<file path="config.mk">
export PLATFORM = ihp-sg13g2
export DESIGN_NAME = btn_conditioner
export DESIGN_NICKNAME = d
export VERILOG_FILES = /design/src/rtl/btn_conditioner.sv
export SDC_FILE = /design/constraint.sdc
export NUM_CORES = 1
export LEC_CHECK = 0
export BUFFER_PORTS_ARGS = -buffer_cell sg13g2_buf_2
export CAP_MARGIN = 20
export CORE_ASPECT_RATIO = 0.6
export CORE_MARGIN = 20
export CORE_UTILIZATION = 48
export DETAILED_ROUTE_END_ITERATION = 8
export GPL_TIMING_DRIVEN = 0
export PLACE_DENSITY = 0.63
export SLEW_MARGIN = 20
export SYNTH_ARGS = -nofsm -noshare
export SYNTH_HDL_FRONTEND = slang
export SYNTH_SLANG_ARGS = --single-unit
export TNS_END_PERCENT = 30
</file>
<file path="constraint.sdc">
create_clock -name clk -period 2.89 [get_ports clk]
set_input_delay 0.289 -clock clk [delete_from_list [all_inputs] [get_ports clk]]
set_output_delay 0.289 -clock clk [all_outputs]
set_load 0.1 [all_outputs]
</file>
<file path="src/rtl/btn_conditioner.sv">
// -----------------------------------------------------------------------------
// btn_conditioner
//   N-channel push-button conditioner. Each channel has a 2-FF synchroniser,
//   a debouncer, one-cycle press/release pulses and an optional auto-repeat
//   generator. Channels are fully independent. All outputs are registered.
//
// Ports
//   clk        in   1      system clock
//   reset      in   1      synchronous, active-high reset
//   btn_in     in   N_BTN  raw asynchronous button inputs, active-high
//   level      out  N_BTN  debounced button state
//   press      out  N_BTN  1-cycle pulse when level first shows 1
//   release_p  out  N_BTN  1-cycle pulse when level first shows 0
//   rpt        out  N_BTN  1-cycle auto-repeat pulse while held (enabled channels)
//   step       out  N_BTN  press | rpt
// -----------------------------------------------------------------------------
module btn_conditioner #(
  parameter int unsigned      N_BTN           = 3,
  parameter int unsigned      DEBOUNCE_CYCLES = 500000,
  parameter int unsigned      REPEAT_DELAY    = 25000000,
  parameter int unsigned      REPEAT_RATE     = 5000000,
  parameter logic [N_BTN-1:0] REPEAT_MASK     = 3'b011,
  parameter int unsigned      CNT_W           = 26
) (
  input  logic             clk,
  input  logic             reset,
  input  logic [N_BTN-1:0] btn_in,
  output logic [N_BTN-1:0] level,
  output logic [N_BTN-1:0] press,
  output logic [N_BTN-1:0] release_p,
  output logic [N_BTN-1:0] rpt,
  output logic [N_BTN-1:0] step
);

  typedef enum logic [1:0] {
    REL = 2'd0,
    DLY = 2'd1,
    RPT = 2'd2
  } rp_state_e;

  localparam logic [CNT_W-1:0] DB_LAST  = CNT_W'(DEBOUNCE_CYCLES - 1);
  localparam logic [CNT_W-1:0] DLY_LAST = CNT_W'(REPEAT_DELAY - 1);
  localparam logic [CNT_W-1:0] RPT_LAST = CNT_W'(REPEAT_RATE - 1);

  for (genvar i = 0; i < N_BTN; i++) begin : g_ch
    logic [1:0]       sync_q, sync_d;
    logic             sync_i;
    logic [CNT_W-1:0] db_cnt_q, db_cnt_d;
    logic             level_q, level_d;
    logic             press_q, press_d;
    logic             rel_q, rel_d;
    logic             rpt_q, rpt_d;
    logic             step_q, step_d;
    rp_state_e        st_q, st_d;
    logic [CNT_W-1:0] rp_cnt_q, rp_cnt_d;

    // Two-stage synchroniser; nothing else looks at btn_in.
    assign sync_d = {sync_q[0], btn_in[i]};
    assign sync_i = sync_q[1];

    // Debounce: count consecutive cycles where the synchronised input
    // disagrees with the accepted level; accept the change on the last one.
    // NOTE: every always_comb output gets a default first so no latch is inferred.
    always_comb begin
      db_cnt_d = '0;
      level_d  = level_q;
      press_d  = 1'b0;
      rel_d    = 1'b0;
      if (sync_i != level_q) begin
        if (db_cnt_q == DB_LAST) begin
          level_d = ~level_q;
          press_d = ~level_q;
          rel_d   = level_q;
        end else begin
          db_cnt_d = db_cnt_q + 1'b1;
        end
      end
    end

    // Repeat FSM. It follows the *next* level so that it enters DLY on the
    // same edge that raises press, and a release landing on a due repeat
    // wins (no rpt that cycle).
    always_comb begin
      st_d     = st_q;
      rp_cnt_d = rp_cnt_q;
      rpt_d    = 1'b0;
      if (!REPEAT_MASK[i] || !level_d) begin
        st_d     = REL;
        rp_cnt_d = '0;
      end else begin
        unique case (st_q)
          REL: begin
            if (press_d) begin
              st_d     = DLY;
              rp_cnt_d = '0;
            end
          end
          DLY: begin
            if (rp_cnt_q == DLY_LAST) begin
              rpt_d    = 1'b1;
              rp_cnt_d = '0;
              st_d     = RPT;
            end else begin
              rp_cnt_d = rp_cnt_q + 1'b1;
            end
          end
          RPT: begin
            if (rp_cnt_q == RPT_LAST) begin
              rpt_d    = 1'b1;
              rp_cnt_d = '0;
            end else begin
              rp_cnt_d = rp_cnt_q + 1'b1;
            end
          end
          default: begin
            st_d     = REL;
            rp_cnt_d = '0;
          end
        endcase
      end
    end

    assign step_d = press_d | rpt_d;

    // NOTE: sequential state uses non-blocking assignments only.
    always_ff @(posedge clk) begin
      if (reset) begin
        sync_q   <= '0;
        db_cnt_q <= '0;
        level_q  <= 1'b0;
        press_q  <= 1'b0;
        rel_q    <= 1'b0;
        rpt_q    <= 1'b0;
        step_q   <= 1'b0;
        st_q     <= REL;
        rp_cnt_q <= '0;
      end else begin
        sync_q   <= sync_d;
        db_cnt_q <= db_cnt_d;
        level_q  <= level_d;
        press_q  <= press_d;
        rel_q    <= rel_d;
        rpt_q    <= rpt_d;
        step_q   <= step_d;
        st_q     <= st_d;
        rp_cnt_q <= rp_cnt_d;
      end
    end

    assign level[i]     = level_q;
    assign press[i]     = press_q;
    assign release_p[i] = rel_q;
    assign rpt[i]       = rpt_q;
    assign step[i]      = step_q;
  end

endmodule
</file>
=== After elaboration in Yosys (flattened, before gate mapping) ===
Index checks and enable logic that the tools add are counted.

* Equal/unequal tests: 18
* Multiplexer cells: 30
* Add/subtract/negate cells: 5
* Reduce and logical (&&, ||, !) cells: 13
* Bitwise operators: 15

{| class="wikitable"
|+ Operator list
! cell !! number
|-
| $mux 26 || 6
|-
| $pmux 26 s3 || 2
|-
| $add 26x1->26 const B || 5
|-
| $eq 26x19->1 const B || 3
|-
| $eq 26x23->1 const B || 2
|-
| $eq 26x25->1 const B || 2
|-
| $reduce_or 3->1 || 6
|-
| $mux 1 || 14
|-
| $not 1->1 || 13
|-
| $pmux 2 s3 || 2
|-
| $mux 2 || 4
|-
| $ne 2x2->1 const B || 4
|-
| $reduce_and 3->1 || 2
|-
| $eq 2x1->1 const B || 2
|-
| $eq 2x2->1 const B || 2
|-
| $logic_not 2->1 || 2
|-
| $pmux 1 s2 || 2
|-
| $reduce_or 2->1 || 2
|-
| $ne 1x1->1 || 3
|-
| $or 1x1->1 || 2
|-
| $reduce_and 2->1 || 1
|}

* Bits in registers: 153
* Input port bits: 5
* Logic and storage cells: 104

=== Depth between registers and ports, before layout ===
* Depth in word-level cells: 5
* Gate-level depth with buffers: 10

=== Worst setup path after synthesis ===
No wires, ideal clock.

* Kind: register to register
* From: register g_ch[1].db_cnt_q[1]
* To: register g_ch[1].rp_cnt_q[12]
* Cell stages (with the launch flop): 10
* Clock period less this slack: 1.374 ns
* Arrival time: 1.246 ns
* Slack: 1.516 ns
* Required time: 2.762 ns
* Cells stage by stage: dfrbpq_1 -> and4_1 -> buf_8 -> and4_1 -> and4_1 -> buf_2 -> o21ai_1 -> buf_2 -> or3_1 -> a21oi_1

* Cells in the longest elaborated chain, start to end: 5
* Elaborated cells on any way between the ends: 8
* Classes of those cells: 2 x eq/ne; 4 x mux; 1 x bitwise; 1 x reduce/logical

{| class="wikitable"
|+ Ends and longest elaborated chain
! what !! RTL line !! RTL
|-
| start: declaration || 48 || <nowiki>logic [CNT_W-1:0] db_cnt_q, db_cnt_d;</nowiki>
|-
| start signal: assignment || 139 || <nowiki>db_cnt_q <= db_cnt_d;</nowiki>
|-
| $eq 26x19->1 * || 70 || <nowiki>if (db_cnt_q == DB_LAST) begin</nowiki>
|-
| $mux 1 || 70 ||
|-
| $mux 1 || 69 || <nowiki>if (sync_i != level_q) begin</nowiki>
|-
| $not 1->1 (no line) || n/a ||
|-
| $reduce_or 2->1 (no line) || n/a ||
|-
| end signal: assignment || 146 || <nowiki>rp_cnt_q <= rp_cnt_d;</nowiki>
|-
| end: declaration || 55 || <nowiki>logic [CNT_W-1:0] rp_cnt_q, rp_cnt_d;</nowiki>
|}

Mark *: on every way between the ends. The rest lies on a longest branch, timed or not.
A chain may end at the register's enable or synchronous reset.

=== Worst setup path in the final report ===
* From: register g_ch[1].db_cnt_q[0]
* To: register g_ch[1].rp_cnt_q[5]

Same word-level chain as after synthesis.

==> results.json <==
{
  "fin_crit_ps": 1754,
  "drtIter0Drc": 183,
  "min_period_over_period": 0.6068,
  "critical_path_required_ps": 3130,
  "wl_per_cell_um": 20.61,
  "fmax_mhz": 570.2,
  "tns_ps": 0,
  "vdd_drop_max_v": 0.004522,
  "p_per_area_mw_per_mm2": 293.8,
  "p_leak_uw": 0.8478,
  "antenna_found_initial": 0,
  "grt_remaining_overflow": 0,
  "synth_area_leaders": "dfrbpq_1 50%, nor2_1 5.4%, xor2_1 4.7%",
  "grt_usage": 0.06825,
  "yosysSeqAreaShare": 0.4957,
  "ys.flop_type": "dfrbpq_1",
  "fill_cells": 1625,
  "row_count": 35,
  "rsz0062_at_grt": "false",
  "worstMarginPinSlew_ps": 350.9,
  "status": "complete, but fails checks",
  "path_max_fanout": 8,
  "dieHeight_um": 177.5,
  "slew_headroom": 0.8600,
  "finalClockSkew_ps": 9.520,
  "syn_inst": 911,
  "die_w_um": 269.1,
  "place_hpwl_um": 17830,
  "maxCapViolations": 0,
  "r2r_slack_ps": 1140,
  "routabilityCongestion": 0.4585,
  "first_global_vias": 6676,
  "cts_resized": 0,
  "synth.cell_area_mm2": 0.01512,
  "r2r-end": "g_ch[1].rp_cnt_q[5]$_SDFFE_PP0P_",
  "maxSlewViolCount": 0,
  "ctsHoldBuffers": 0,
  "finalHoldViolCount": 0,
  "violations": "fanout limit",
  "crit_type": "reg -> reg",
  "ios": 20,
  "route.vias.total": 6279,
  "yosysTopAreaCell": "dfrbpq_1",
  "clk_path_buf_depth": 3,
  "dp_slack_ps": 1131,
  "path_cells": "and4_1 > buf_8 > nand2_2 > nor4_2 > a21o_2 > nand3_1 > buf_4 > buf_1 > a21oi_2",
  "drt-metal2-wl_um": 11550,
  "dieArea_mm2": 0.04776,
  "ys_seq_elements": 153,
  "dr_wl_metal3_um": 12030,
  "layout-drive-gt1-share": 0.1215,
  "cts_tree": "done",
  "wl_um": 23750,
  "yosysTopAreaCellShare": 0.4957,
  "top_layer": "Metal4",
  "clk_latency_ps": 370,
  "critPathCapture": "g_ch[1].rp_cnt_q[5]$_SDFFE_PP0P_",
  "setup_ws_ps": 1136,
  "postCtsSetupBuffers": 0,
  "postSynthAreaPerCell_um2": 16.60,
  "synthDistinctLibCells": 37,
  "cts_buffers": 49,
  "first_pass_iters": 4,
  "initial_core_util": 0.4991,
  "tap_cells": 0,
  "drv_fanout": 1,
  "crit_arrival_ps": 1990,
  "wl_metal4_um": 166,
  "max_stage_delay_ps": 290,
  "core-area_mm2": 0.03029,
  "detail-route-antenna-nets": 0,
  "critPathCaptureType": "flop",
  "grt_first_pass_wirelength_um": 39590,
  "cp-startpoint": "g_ch[1].db_cnt_q[0]$_SDFF_PP0_",
  "hold_path.class": "in -> reg",
  "cp-start-kind": "flop",
  "clk_pin_slew_worst_paths_ps": 20,
  "area_growth_pct": 19.30,
  "total_power_uw": 5300,
  "yosys_warnings": 1,
  "ctsRootBufferMaster": "buf_8",
  "whs_ps": 83.88,
  "reg2reg_from": "g_ch[1].db_cnt_q[0]$_SDFF_PP0_",
  "ff2ff_path_depth": 9,
  "vias_per_cell": 5.451,
  "layout.nets": 1152,
  "io_buffer_count": 18,
  "final_util": 0.5954,
  "cp_slowest_cell": "nor4_2",
  "numClockSinks": 153,
  "antenna_cells": 0,
  "grt_max_degree": 17,
  "htree_levels": 5,
  "drc": 0,
  "setup_violations": 0
}
report_power, final:
group          total, uW  switching (uW)  internal (uW)
Sequential          2880            1.90           2870
Clock               2380             731           1650
Combinational       45.8            37.4           8.23
Total               5300             770           4530
per-stage QoR:
stage,instance area (um2),instances
floorplan,16220,1063
global placement,16390,1081
detailed placement,16490,1096
CTS,18040,1152
global route,18040,1152
finish,18040,1152
worst max-delay path: cells and delay by family (launching register included):
kind | cells | cell delay (ps)
buffers and inverters | 3 | 420
AO/OA/AOI/OAI | 2 | 300
AND/OR/NAND/NOR | 4 | 690
flip-flops | 1 | 220
cell usage after synthesis (9+ instances only):
cell	n
dfrbpq_1	153
nor2_1	112
nand2_1	68
xor2_1	49
o21ai_1	48
buf_1	43
nand3_1	43
a21oi_1	42
xnor2_1	42
nand4_1	35
inv_1	29
buf_2	24
and2_1	22
and4_1	22
or3_1	22
nor4_1	18
nand2b_1	17
nor3_1	17
nor2b_1	15
a21oi_2	12
buf_4	11
nor4_2	10
or2_1	10
and3_1	9
flip-flops by register name (all words and copies together), names as in the netlist:
signal	count
g_ch.rpt_q	2
g_ch.sync_q	6
g_ch.press_q	2
g_ch.level_q	3
g_ch.st_q	4
g_ch.db_cnt_q	78
g_ch.step_q	3
g_ch.rel_q	3
g_ch.rp_cnt_q	52
layer usage:
| metal | vias up | global-route usage |
|---|---|---|
| Metal2 | 2707 | 0.1489 |
| Metal5 | - | 0 |
| Metal3 | 49 | 0.1262 |
| Metal1 | 3523 | - |
| Metal4 | 0 | 0 |
worst min path at each step:
stage | startpoint | endpoint | slack [ps] | cells after the start
after floorplan | g_ch[0].sync_q[0]$_SDFF_PP0_ | g_ch[0].sync_q[1]$_SDFF_PP0_ | 250 | 1
after global placement | g_ch[1].sync_q[0]$_SDFF_PP0_ | g_ch[1].sync_q[1]$_SDFF_PP0_ | 250 | 1
after detailed placement | g_ch[2].sync_q[0]$_SDFF_PP0_ | g_ch[2].sync_q[1]$_SDFF_PP0_ | 250 | 1
after CTS | btn_in[2] | g_ch[2].sync_q[0]$_SDFF_PP0_ | 70 | 2
after global routing | btn_in[2] | g_ch[2].sync_q[0]$_SDFF_PP0_ | 50 | 2
final | btn_in[2] | g_ch[2].sync_q[0]$_SDFF_PP0_ | 80 | 2
cells by family (layout without fill, tap and decap cells):
kind of cell / Yosys count / count (layout) / share of synthesized area
buffers and inverters: 110 / 199 / 0.06072
AND/OR/NAND/NOR: 442 / 442 / 0.2799
other: 2 / 154 / 0.0009600
multiplexers: 1 / 1 / 0.001200
flip-flops: 153 / 153 / 0.4957
AO/OA/AOI/OAI: 112 / 112 / 0.07416
XOR/XNOR: 91 / 91 / 0.08736
cells in the final DEF (no fill, tap or decap), types with 22 or more instances in the layout:
cell and n:
a21oi_1 42, and2_1 22, and4_1 22, buf_1 58, buf_2 42, buf_8 36
dfrbpq_1 153, inv_1 36, nand2_1 68, nand3_1 43, nand4_1 35, nor2_1 112
o21ai_1 48, or3_1 22, tiehi 153, xnor2_1 42, xor2_1 49
cell type report:
| class | count | area (um2) | share of cell area |
|---|---|---|---|
| flip-flops and latches | 153 | 7495 | 0.4156 |
| multi-input cells | 646 | 6692 | 0.3710 |
| clock buffers | 49 | 1504 | 0.08339 |
| tie cells | 154 | 1118 | 0.06197 |
| plain buffers | 81 | 760.2 | 0.04215 |
| repair buffers | 33 | 272.2 | 0.01509 |
| inverters | 29 | 157.9 | 0.008752 |
| clock inverters | 7 | 38.10 | 0.002112 |
Note: power is estimated with default switching activity, not from simulation.
